## config.mk

```make
export PLATFORM = asap7
export DESIGN_NAME = lifo_stack_flat
export DESIGN_NICKNAME = d
export VERILOG_FILES = /design/src/rtl/lifo_stack_pkg.sv /design/src/rtl/lifo_stack_if.sv /design/src/rtl/lifo_stack_mem.sv /design/src/rtl/lifo_stack.sv /design/src/flat_wrapper.sv
export SDC_FILE = /design/constraint.sdc
export NUM_CORES = 1
export LEC_CHECK = 0
export BUFFER_PORTS_ARGS = -buffer_cell BUFx2_ASAP7_75t_R
export CAP_MARGIN = 10
export CORE_AREA = 1 1 22.6 22.8
export CORNER = BC
export CTS_BUF_LIST = BUFx4_ASAP7_75t_R BUFx8_ASAP7_75t_R
export CTS_CLUSTER_SIZE = 14
export DETAILED_ROUTE_END_ITERATION = 16
export DIE_AREA = 0 0 23.6 23.8
export PLACE_DENSITY = 0.8
export SYNTH_ARGS = -nofsm -noshare
export SYNTH_HDL_FRONTEND = slang
export SYNTH_HIERARCHICAL = 1
export SYNTH_MINIMUM_KEEP_SIZE = 0
export SYNTH_SLANG_ARGS = --single-unit
```

## constraint.sdc

```tcl
# times in ps, capacitances in fF
create_clock -name i_clk -period 240 [get_ports i_clk]
set_input_delay 12 -clock i_clk [delete_from_list [all_inputs] [get_ports i_clk]]
set_output_delay 12 -clock i_clk [all_outputs]
set_load 0.5 [all_outputs]
```

## src/rtl/lifo_stack_pkg.sv

```systemverilog
// Shared types for the LIFO stack: operation decode from the push/pop pair.
package lifo_stack_pkg;

  typedef enum logic [1:0] {
    OP_NONE = 2'b00,
    OP_POP  = 2'b01,
    OP_PUSH = 2'b10,
    OP_REPL = 2'b11
  } op_e;

  function automatic op_e op_decode(input logic push, input logic pop);
    return op_e'({push, pop});
  endfunction

endpackage

```

## src/rtl/lifo_stack_if.sv

```systemverilog
// Stack command/status bundle. master drives commands, slave is the stack.
interface lifo_stack_if #(
  parameter int WIDTH      = 18,
  parameter int DEPTH_LOG2 = 4
);
  logic                  i_flush;
  logic                  i_push;
  logic                  i_pop;
  logic [WIDTH-1:0]      i_data;
  logic [WIDTH-1:0]      o_data;
  logic [DEPTH_LOG2:0]   o_count;
  logic                  o_empty;
  logic                  o_full;
  logic                  o_overflow;
  logic                  o_underflow;

  modport master (
    output i_flush, i_push, i_pop, i_data,
    input  o_data, o_count, o_empty, o_full, o_overflow, o_underflow
  );

  modport slave (
    input  i_flush, i_push, i_pop, i_data,
    output o_data, o_count, o_empty, o_full, o_overflow, o_underflow
  );
endinterface

```

## src/rtl/lifo_stack_mem.sv

```systemverilog
// Stack storage: one synchronous write port, two asynchronous read ports
// (current top and the entry beneath it) so a pop can load the new top
// into the output register in the same cycle.
module stack_mem #(
  parameter int WIDTH      = 18,
  parameter int DEPTH_LOG2 = 4
) (
  input  logic                  i_clk,
  input  logic                  we,
  input  logic [DEPTH_LOG2-1:0] waddr,
  input  logic [WIDTH-1:0]      wdata,
  input  logic [DEPTH_LOG2-1:0] raddr_top,
  input  logic [DEPTH_LOG2-1:0] raddr_next,
  output logic [WIDTH-1:0]      rdata_top,
  output logic [WIDTH-1:0]      rdata_next
);
  logic [WIDTH-1:0] mem [0:(1<<DEPTH_LOG2)-1];

  // Write port; contents are intentionally never cleared.
  always_ff @(posedge i_clk) begin
    if (we) mem[waddr] <= wdata;
  end

  assign rdata_top  = mem[raddr_top];
  assign rdata_next = mem[raddr_next];
endmodule

```

## src/rtl/lifo_stack.sv

```systemverilog
// Parametrised LIFO stack with registered top-of-stack, replace, flush and
// a compile-time bounded/circular full policy.
module lifo_stack
  import lifo_stack_pkg::*;
#(
  parameter int WIDTH      = 18,
  parameter int DEPTH_LOG2 = 4,
  parameter bit CIRCULAR   = 1'b0
) (
  input  logic       i_clk,
  input  logic       i_rst,
  lifo_stack_if.slave bus
);
  localparam int CW = DEPTH_LOG2 + 1;
  localparam logic [CW-1:0] FULL_CNT = CW'(1 << DEPTH_LOG2);

  logic [DEPTH_LOG2-1:0] wp, wp_n, waddr, ra_top, ra_next;
  logic [CW-1:0]         cnt, cnt_n;
  logic [WIDTH-1:0]      top, top_n, rd_top, rd_next;
  logic                  ovf, ovf_n, unf, unf_n, empty, full, we;
  op_e                   op;

  assign op      = op_decode(bus.i_push, bus.i_pop);
  assign ra_top  = wp - DEPTH_LOG2'(1);
  assign ra_next = wp - DEPTH_LOG2'(2);

  stack_mem #(.WIDTH(WIDTH), .DEPTH_LOG2(DEPTH_LOG2)) u_mem (
    .i_clk      (i_clk),
    .we         (we),
    .waddr      (waddr),
    .wdata      (bus.i_data),
    .raddr_top  (ra_top),
    .raddr_next (ra_next),
    .rdata_top  (rd_top),
    .rdata_next (rd_next)
  );

  // Next-state decode: reset > flush > push/pop operation.
  always_comb begin
    wp_n  = wp;
    cnt_n = cnt;
    top_n = top;
    ovf_n = 1'b0;
    unf_n = 1'b0;
    we    = 1'b0;
    waddr = wp;
    if (i_rst || bus.i_flush) begin
      wp_n  = '0;
      cnt_n = '0;
      top_n = '0;
    end else begin
      unique case (op)
        OP_PUSH: begin
          if (full) ovf_n = 1'b1;
          if (!full || CIRCULAR) begin
            // In circular mode wp already points at the oldest entry when full.
            we    = 1'b1;
            wp_n  = wp + DEPTH_LOG2'(1);
            cnt_n = full ? cnt : cnt + CW'(1);
            top_n = bus.i_data;
          end
        end
        OP_POP: begin
          if (empty) begin
            unf_n = 1'b1;
          end else begin
            wp_n  = ra_top;
            cnt_n = cnt - CW'(1);
            top_n = (cnt == CW'(1)) ? '0 : rd_next;
          end
        end
        OP_REPL: begin
          we    = 1'b1;
          top_n = bus.i_data;
          if (empty) begin
            // Nothing to replace: behaves as a push, flagged as underflow.
            unf_n = 1'b1;
            wp_n  = wp + DEPTH_LOG2'(1);
            cnt_n = CW'(1);
          end else begin
            waddr = ra_top;
          end
        end
        default: ;
      endcase
    end
  end

  // State registers; status flags are registered from the next count.
  always_ff @(posedge i_clk) begin
    if (i_rst) begin
      wp    <= '0;
      cnt   <= '0;
      top   <= '0;
      ovf   <= 1'b0;
      unf   <= 1'b0;
      empty <= 1'b1;
      full  <= 1'b0;
    end else begin
      wp    <= wp_n;
      cnt   <= cnt_n;
      top   <= top_n;
      ovf   <= ovf_n;
      unf   <= unf_n;
      empty <= (cnt_n == '0);
      full  <= (cnt_n == FULL_CNT);
    end
  end

  // rd_top is unused on purpose: the registered copy serves the output.
  logic unused_rd_top;
  assign unused_rd_top = ^rd_top;

  assign bus.o_data      = top;
  assign bus.o_count     = cnt;
  assign bus.o_empty     = empty;
  assign bus.o_full      = full;
  assign bus.o_overflow  = ovf;
  assign bus.o_underflow = unf;
endmodule

```

## src/flat_wrapper.sv

```systemverilog
// flat-port wrapper written by rule: the top's interface ports become plain ports
module lifo_stack_flat import lifo_stack_pkg::*;
#(
  parameter int WIDTH      = 18,
  parameter int DEPTH_LOG2 = 4,
  parameter bit CIRCULAR   = 1'b0
)
  (i_clk, i_rst, bus_i_flush, bus_i_push, bus_i_pop, bus_i_data, bus_o_data, bus_o_count, bus_o_empty, bus_o_full, bus_o_overflow, bus_o_underflow);
  lifo_stack_if #(.WIDTH(WIDTH), .DEPTH_LOG2(DEPTH_LOG2)) bus_i ();
  input  logic i_clk;
  input  logic i_rst;
  input wire logic [$bits(bus_i.i_flush)-1:0] bus_i_flush;
  input wire logic [$bits(bus_i.i_push)-1:0] bus_i_push;
  input wire logic [$bits(bus_i.i_pop)-1:0] bus_i_pop;
  input wire logic [$bits(bus_i.i_data)-1:0] bus_i_data;
  output wire logic [$bits(bus_i.o_data)-1:0] bus_o_data;
  output wire logic [$bits(bus_i.o_count)-1:0] bus_o_count;
  output wire logic [$bits(bus_i.o_empty)-1:0] bus_o_empty;
  output wire logic [$bits(bus_i.o_full)-1:0] bus_o_full;
  output wire logic [$bits(bus_i.o_overflow)-1:0] bus_o_overflow;
  output wire logic [$bits(bus_i.o_underflow)-1:0] bus_o_underflow;
  assign bus_i.i_flush = bus_i_flush;
  assign bus_i.i_push = bus_i_push;
  assign bus_i.i_pop = bus_i_pop;
  assign bus_i.i_data = bus_i_data;
  assign bus_o_data = bus_i.o_data;
  assign bus_o_count = bus_i.o_count;
  assign bus_o_empty = bus_i.o_empty;
  assign bus_o_full = bus_i.o_full;
  assign bus_o_overflow = bus_i.o_overflow;
  assign bus_o_underflow = bus_i.o_underflow;
  lifo_stack #(.WIDTH(WIDTH), .DEPTH_LOG2(DEPTH_LOG2), .CIRCULAR(CIRCULAR)) u_core (.i_clk(i_clk), .i_rst(i_rst), .bus(bus_i));
endmodule
```

* Yosys cells after proc, flatten, opt, wreduce, memory -nomap -nowiden
Memory sizes are Yosys's and may differ from the RTL's. Index checks and enable logic that the tools add are counted.
Cells by class: add/subtract/negate cells 5, eq/ne operators 8, muxes and demuxes 22, bitwise gates (word level) 2, reduce and logical (&&, ||, !) cells 9
Operators with widths (number):
- two-way mux 18 bit | 3
- one-hot mux 18 bit (3 select lines) | 1
- two-way mux 4 bit | 5
- two-way mux 5 bit | 4
- one-hot mux 5 bit (3 select lines) | 1
- one-hot mux 4 bit (3 select lines) | 1
- two-way mux 1 bit | 6
- AND reduction 3 bit | 2
- OR reduction 3 bit | 2
- adder 5 x 1 -> 5 bit (second input constant) | 1
- equality test 5 x 1 -> 1 bit (second input constant) | 1
- equality test 5 bit (second input constant) | 1
- zero test 5 bit | 1
- subtractor 5 x 1 -> 5 bit (second input constant) | 1
- adder 4 x 1 -> 4 bit (second input constant) | 1
- equality test 2 bit (second input constant) | 2
- != test 2 bit (second input constant) | 2
- OR reduction 2 bit | 2
- subtractor 4 x 1 -> 4 bit (second input constant) | 1
- subtractor 4 x 2 -> 4 bit (second input constant) | 1
- nonzero test 3 bit | 1
- equality test 2 x 1 -> 1 bit (second input constant) | 1
- != test 2 x 1 -> 1 bit (second input constant) | 1
- NOT 1 bit | 2
- other kinds (2) | 2
Word-level totals: flip-flop bits (word level) 31, bits in writable memories 288, input port bits 23, output and inout port bits 27, memories 1
Memories:
- u_core.u_mem.mem | depth 16, width 18, read ports 1, clocked after memory_dff 0, wr ports 1, line lifo_stack_mem.sv:17 | logic [WIDTH-1:0] mem [0:(1<<DEPTH_LOG2)-1];

* Longest topological paths before layout
Gate-level depths: netlist of the first run.
word-level depth 5, mapped depth 13, gate-level depth less buffers 8

* Cells and area by module
Netlist of the first run, hierarchy kept.
By module, submodules not included:
- stack_mem | instances 1, cells each 1920, area each 237.683 sq um, sequential area each 83.981 sq um
- lifo_stack | instances 1, cells each 238, area each 28.533 sq um, sequential area each 9.040 sq um

* Least setup slack after synthesis of the first run
Ideal clock, no wire load.
path kind register to register, from register u_core.wp[1], to memory u_core.u_mem.mem[8][10], library setup time 15.1 ps, arrival time 251.0 ps, required time 224.9 ps, path slack -26.1 ps, stages on the path, launching flop included 12, path through DFFHQNx1 > BUFx2 > AND3x1 > XNOR2x2 > AO21x1 > BUFx6f > INVx2 > OR5x1 > BUFx3 > BUFx4f > NAND2x1 > OA21x2
On the way: cells in the longest elaborated chain, start to end 4
RTL lines:
- start, declared | line lifo_stack.sv:17 | logic [DEPTH_LOG2-1:0] wp, wp_n, waddr, ra_top, ra_next;
- start signal, assigned | line lifo_stack.sv:100 | wp <= wp_n;
- subtractor 4 x 1 -> 4 bit | line lifo_stack.sv:24 | assign ra_top = wp - DEPTH_LOG2'(1);
- named net u_core.ra_top[3] | line lifo_stack.sv:17
- two-way mux 4 bit
- two-way mux 4 bit | line lifo_stack.sv:52 | unique case (op)
- two-way mux 4 bit | line lifo_stack.sv:47 | if (i_rst || bus.i_flush) begin
- named net u_core.waddr[3] | line lifo_stack.sv:17
- end, declared | line lifo_stack_mem.sv:17
The timed path passes the listed nets, and every way through them passes these cells.

* Worst setup path after layout of the first run
from register u_core.wp[1], to register u_core.top[13] (netlist: u_core/bus.o_data[13])
On the way: cells in the longest elaborated chain, start to end 5
RTL lines:
- subtractor 4 x 2 -> 4 bit | line lifo_stack.sv:25 | assign ra_next = wp - DEPTH_LOG2'(2);
- memory read (16 x 18 bit)
- named net u_core.rd_next[13] | line lifo_stack.sv:19 | logic [WIDTH-1:0] top, top_n, rd_top, rd_next;
- two-way mux 18 bit | line lifo_stack.sv:69 | top_n = (cnt == CW'(1)) ? '0 : rd_next;
- two-way mux 18 bit | line lifo_stack.sv:64 | if (empty) begin
- one-hot mux 18 bit (3 select lines) | line lifo_stack.sv:52
- end signal, assigned | line lifo_stack.sv:102 | top <= top_n;
- end, declared | line lifo_stack.sv:19
The timed path passes the listed nets, and every way through them passes these cells. The select of a mux whose other input is x is not followed. A chain may end at the register's enable or synchronous reset.

==> run metrics, run 1 <==
CP startpoint u_core/wp[1]; Initial Util 0.482; Worst Setup Path Type register to register; Logic pwr share 0.165; antenna-violating nets left 0; syn nets 1780; static leakage slightly below 200 nW; most frequent cells in the layout DFFHQNx1 (317), NAND2x1 (249), OA21x2 (183); clock skew 4.12 ps; CP Max Fanout 48; Layout area overhead 14.2%; Setup crit start kind register; vias in the first global route approximately 14000; post-synthesis cell count 1757; H-tree depth 2; drt first pass iters 5; peak per-stage delay on the critical path 56 ps; post-layout min period 257 ps; failing checks setup timing; Slowest-stage cell, CP DFFHQNx3; start of the worst register-to-register path u_core/wp[1]; n_diodes 0; Via Count 16100; GRT Total Usage 0.100; power consumption 4.96 mW; CP Buf/Inv Count 2; CTS buffer count 37; vias per inst roughly 7.8; CP cell instances BUFx3, BUFx6f, OA211x2, OA33x2, AND2x4, AO221x1, AND3x1; DP Wirelength slightly above 3000 um; utilization after layout 0.551; fillers between 2000 and 2500; commonest non-fill, non-tap cell in the layout DFFHQNx1; num rows 80; outcome complete, but fails checks; relative max-transition margin 0.693; drt drc 0; CTS max path bufs 3; Crit path required time roughly 300 ps; max frequency 3900 MHz; clock network fraction of design power 0.351; final wirelength 5070 um; hold path start bus_i_data[2]; M3 wire length 2580 um; routed wl M4 about 570 um; M2 WL 1800 um; syn avg cell area ~0.13 um2; Worst setup EP type register; die area 562 um2; Internal about 3.8 mW; Wirelength per Cell roughly 2.5 um; Max IR drop VDD between 10000 and 15000 uV; # clock sinks 319; Yosys warning total 34; share of layout cells above drive strength 1 0.441; Slew Limit Fails 0; clock-pin slew on the worst setup and hold paths 12 ps; core area between 400 and 500 um2; final hold vios 0; pin count of the biggest net entering global routing 49; CP top delay family compound AO/OA/AOI/OAI gates; Seq pwr share 0.484; pwr/cell area about 19000 nW/um2; Die Width 23.6 um; max cap viols 0; Synth Cell Area about 220 um2; Final Cycle Share 1.07; switching share of total power 0.240; critical path arrival 315 ps; I/O pins 50; Port Buffer Count 49; Worst Tran Pin Value between 90 and 100 ps; Iter 0 DRT Violations between 400 and 500; RD Place Congestion about 0.59; Die H 23.8 um; Worst-Skew Late Latency approximately 63 ps; GRT Residual Overflow 0; NetSw roughly 1.2 mW; Hold Slack ~4.7 ps; setup ws final -16.6 ps; Setup Viol. Count Final ~190; worst min path class input pin to register; Root Driver BUFx8; post-layout net count between 1500 and 2000; CTS tree done; first-pass GRT wire length approximately 7300 um; RSZ-0062 raised after global routing true
-- worst paths after layout --
path	end	slack (ps)	depth (start not counted)
max	u_core/bus.o_data[13]	-17	7
min	u_core/bus.o_data[2]	5	5
max reg2reg	u_core/bus.o_data[13]	-17	7
min reg2reg	u_core/u_mem/mem[0][1]	45	2
-- stage by stage --
step	setup slack, ps	setup TNS (ps)	cells	area (um2)
floorplan	-9.86	-845	1757	233
global placement	-15.1	-1164	1902	233
detailed placement	-19.1	-1931	1902	233
CTS	-6.48	-95.5	2034	249
global route	-17.9	-2238	2061	256
finish	-16.6	-1283	2061	256
-- final cells by class --
class / count / area [um2] / share of cell area
tap: 160 / 4.67 / 0.0182
inverter: 190 / 8.47 / 0.0330
timing repair buffer: 240 / 25.7 / 0.100
sequential: 319 / 93.1 / 0.363
multi-input combinational: 1089 / 115 / 0.447
clock buffer: 62 / 9.75 / 0.0380
clock inverter: 1 / 0.0875 / 0.000341
-- registers in the layout (all words and copies together) (netlist names) --
signal                  cells
u_core/bus.o_count          5
u_core/bus.o_data          18
u_core/bus.o_empty          1
u_core/bus.o_full           1
u_core/bus.o_overflow       1
u_core/bus.o_underflow      1
u_core/u_mem/mem          288
u_core/wp                   4
-- layer usage --
layer	vias to the layer above	global-route usage
M7	-	0
M6	0	0
M5	2	0.0205
M4	114	0.0164
M3	1147	0.212
M2	8674	0.238
M1	6114	-
-- timing repair --
action / 4_1_cts / 5_1_grt
cloned: 3 / 21
hold buffers: 65 / 0
resized for setup: 28 / 117
endpoints found under the hold margin: 316 / 0
endpoints found under the setup margin: 220 / 190
pin swaps: 3 / 11
setup buffers: 1 / 6
-- worst min-delay path: stages --
cell	delay, ps
BUFx2	10
BUFx2	12
BUFx2	13
AO221x1	19
AND3x1	12
-- power by group through the flow --
stage / Sequential [mW] / Clock [mW] / Combinational (mW)
floorplan: 2.45 / 0 / 0.684
global placement: 2.46 / 0 / 0.752
detailed placement: 2.46 / 0 / 0.760
CTS: 2.40 / 1.74 / 0.792
global route: 2.41 / 1.80 / 0.847
finish: 2.40 / 1.74 / 0.816
Power figures use the tool's default switching activity.
==> run 2, diff against run 1 <==
Settings changed: REMOVE_ABC_BUFFERS set to 1.
==> run metrics, run 2 (same netlist as run 1, synthesis figures left out) <==
post-layout min period 267 ps (+10.7 ps); path depth of the worst reg2reg path 8 (+1); Layout area overhead 13.1%; start of the worst register-to-register path u_core/wp[0]; # clock sinks 319 (unchanged); WHS Path Cells 5 (unchanged); relative max-transition margin 0.671 (-0.0220); commonest non-fill, non-tap cell in the layout DFFHQNx1; Port Buffer Count 49 (unchanged); outcome complete, but fails checks; NetSw 1.19 mW (+0.21%); failing checks setup timing; pwr/cell area 19100 nW/um2 (-1.3%); DP Wirelength 2930 um (-4.3%); final cell count without fillers 2072 (+0.53%); worst min path class input pin to register; Worst Tran Pin Value 105 ps (+7.06 ps); dpl cells 1906 (+0.21%); Iter 0 DRT Violations 479 (-3.6%); M3 wire length 2570 um (-0.23%); Biggest register u_core/u_mem/mem; RD Place Congestion 0.583 (-1.6%); Crit path required time 298 ps (about the same); switching share of total power 0.246 (+0.00626); vias in the first global route 14200 (+1.3%); Hold Slack 2.27 ps (-2.39 ps); final wirelength 5290 um (+4.3%); post-layout net count 1916 (+0.84%); drt first pass iters 4 (-1); H-tree depth 2 (unchanged); worst flop-to-flop path endpoint u_core/bus.o_data[1]; setup ws final -27.3 ps (-10.7 ps); CP cell instances BUFx3, INVx1, BUFx6f, OA211x2, OA33x2, AND2x2, AO221x1, AND3x1; CTS tree done; pin count of the biggest net entering global routing 49 (unchanged); CTS buffer count 37 (unchanged); Via Count 16300 (+1.3%); share of layout cells above drive strength 1 0.416 (-0.0245); drt drc 0 (unchanged); max reg flops 288 (unchanged); I/O pins 50 (unchanged); Slew Limit Fails 0 (unchanged); routed wl M4 662 um (+16%); die area 562 um2 (unchanged); core area 465 um2 (unchanged); post-placement setup slack -14.0 ps (+5.06 ps); Initial Util 0.482 (unchanged); Setup crit start kind register; hold path start bus_i_data[8]; GRT Residual Overflow 0 (unchanged); Die Width 23.6 um (unchanged); clock-pin slew on the worst setup and hold paths 13 ps (about the same); first-pass GRT wire length 7410 um (+1.3%); Slowest-stage cell, CP OA211x2; M2 WL 1960 um (+8.8%); Internal 3.65 mW (-3.1%); FF+latch area 93.0 um2 (about the same); vias per inst 7.85 (+0.76%); GRT Total Usage 0.102 (+0.00109); clock skew 4.37 ps (+0.253 ps); Die H 23.8 um (unchanged); utilization after layout 0.546 (-0.00561); Setup Viol. Count Final 182 (-5.7%); final hold vios 0 (unchanged); Root Driver BUFx8; max cap viols 0 (unchanged); critical path arrival 326 ps (+10 ps); Worst-Skew Late Latency 64 ps (about the same); Logic pwr share 0.170 (+0.005); RSZ-0062 raised after global routing true; Worst Setup Path Type register to register; setup slack on the worst flop-to-flop path -27 ps (-11 ps); Seq pwr share 0.494 (+0.010); Wirelength per Cell 2.55 um (+3.7%); static leakage 194 nW (-2.2%); max frequency 3740 MHz (-4.0%); most frequent cells in the layout DFFHQNx1 (318), NAND2x1 (293), OA21x2 (183); Max IR drop VDD 6700 uV (-41%); CTS max path bufs 3 (unchanged); clock network fraction of design power 0.336 (-0.015); num rows 80 (unchanged); Worst setup EP type register; fillers 2134 (+4.2%); CP Max Fanout 48 (unchanged); peak per-stage delay on the critical path 53 ps (-4 ps); power consumption 4.84 mW (-2.3%); n_diodes 0 (unchanged); WHS Endpoint u_core/bus.o_data[8]; antenna-violating nets left 0 (unchanged); footprint of the multi-input gates 112 um2 (-2.5%); Final Cycle Share 1.11 (+0.0446)
[run 2: cell count changes in the layout (fill, tap and decap cells not counted), sizes merged]
cell and change:
INV +4, BUF +5, AO21 +2
[run 2: repair_timing]
action                                  4_1_cts  5_1_grt
hold endpoints to repair                    312        1
resized for setup                            28      133
endpoints found under the setup margin      236      234
hold buffers                                 63        1
setup buffers                                 2       11
pin swaps                                     6       25
gates cloned                                  2       29
[run 2: critical path, delay by kind of cell, from the launching register on]
kind / cells / cell delay, ps
flip-flops: 1 / 42
AND/OR/NAND/NOR: 2 / 29
AO/OA/AOI/OAI: 3 / 104
buffers and inverters: 3 / 56
[run 2: per-layer routing]
layer / share of wire / vias up / global-route usage
M7: 0.00038 / - / 0.000502
M2: 0.37 / 8795 / 0.249
M1: - / 6145 / -
M3: 0.49 / 1223 / 0.206
M6: 0.00038 / 2 / 0.000545
M4: 0.13 / 92 / 0.0223
M5: 0.016 / 2 / 0.0159
[run 2: cell type report]
| type | count | share of cell area |
|---|---|---|
| multi-input cells | 1091 | 0.441 |
| flip-flops and latches | 319 | 0.367 |
| repair buffers | 254 | 0.106 |
| inverters | 190 | 0.0334 |
| clock buffers | 53 | 0.0334 |
| well taps | 160 | 0.0184 |
| clock inverters | 5 | 0.00149 |
[run 2: how the worst max path moves through the flow]
| stage | startpoint | endpoint | slack (ps) | depth (start not counted) |
|---|---|---|---|---|
| final | u_core/wp[0] | u_core/bus.o_data[1] | -27 | 8 |
| after global routing | u_core/wp[0] | u_core/bus.o_data[6] | -24 | 8 |
| after CTS | u_core/bus.o_empty | u_core/u_mem/mem[9][13] | -2 | 8 |
| after detailed placement | u_core/wp[1] | u_core/u_mem/mem[11][7] | -14 | 8 |
| after global placement | u_core/wp[1] | u_core/u_mem/mem[6][2] | -11 | 8 |
| after floorplan | u_core/wp[1] | u_core/u_mem/mem[13][0] | -775 | 6 |
[run 2: per-stage QoR]
step,TNS [ps],cell area (um2)
floorplan,-235851,210
global placement,-1318,229
detailed placement,-1994,229
CTS,-6.18,244
global route,-1937,254
finish,-1664,254
[run 2: power by group through the flow]
| stage | logic (mW) | clock network [mW] | registers (mW) |
|---|---|---|---|
| after floorplan | 0.600 | 0 | 2.47 |
| after global placement | 0.742 | 0 | 2.45 |
| after detailed placement | 0.750 | 0 | 2.45 |
| after CTS | 0.784 | 1.62 | 2.39 |
| after global routing | 0.853 | 1.68 | 2.40 |
| final | 0.823 | 1.63 | 2.39 |
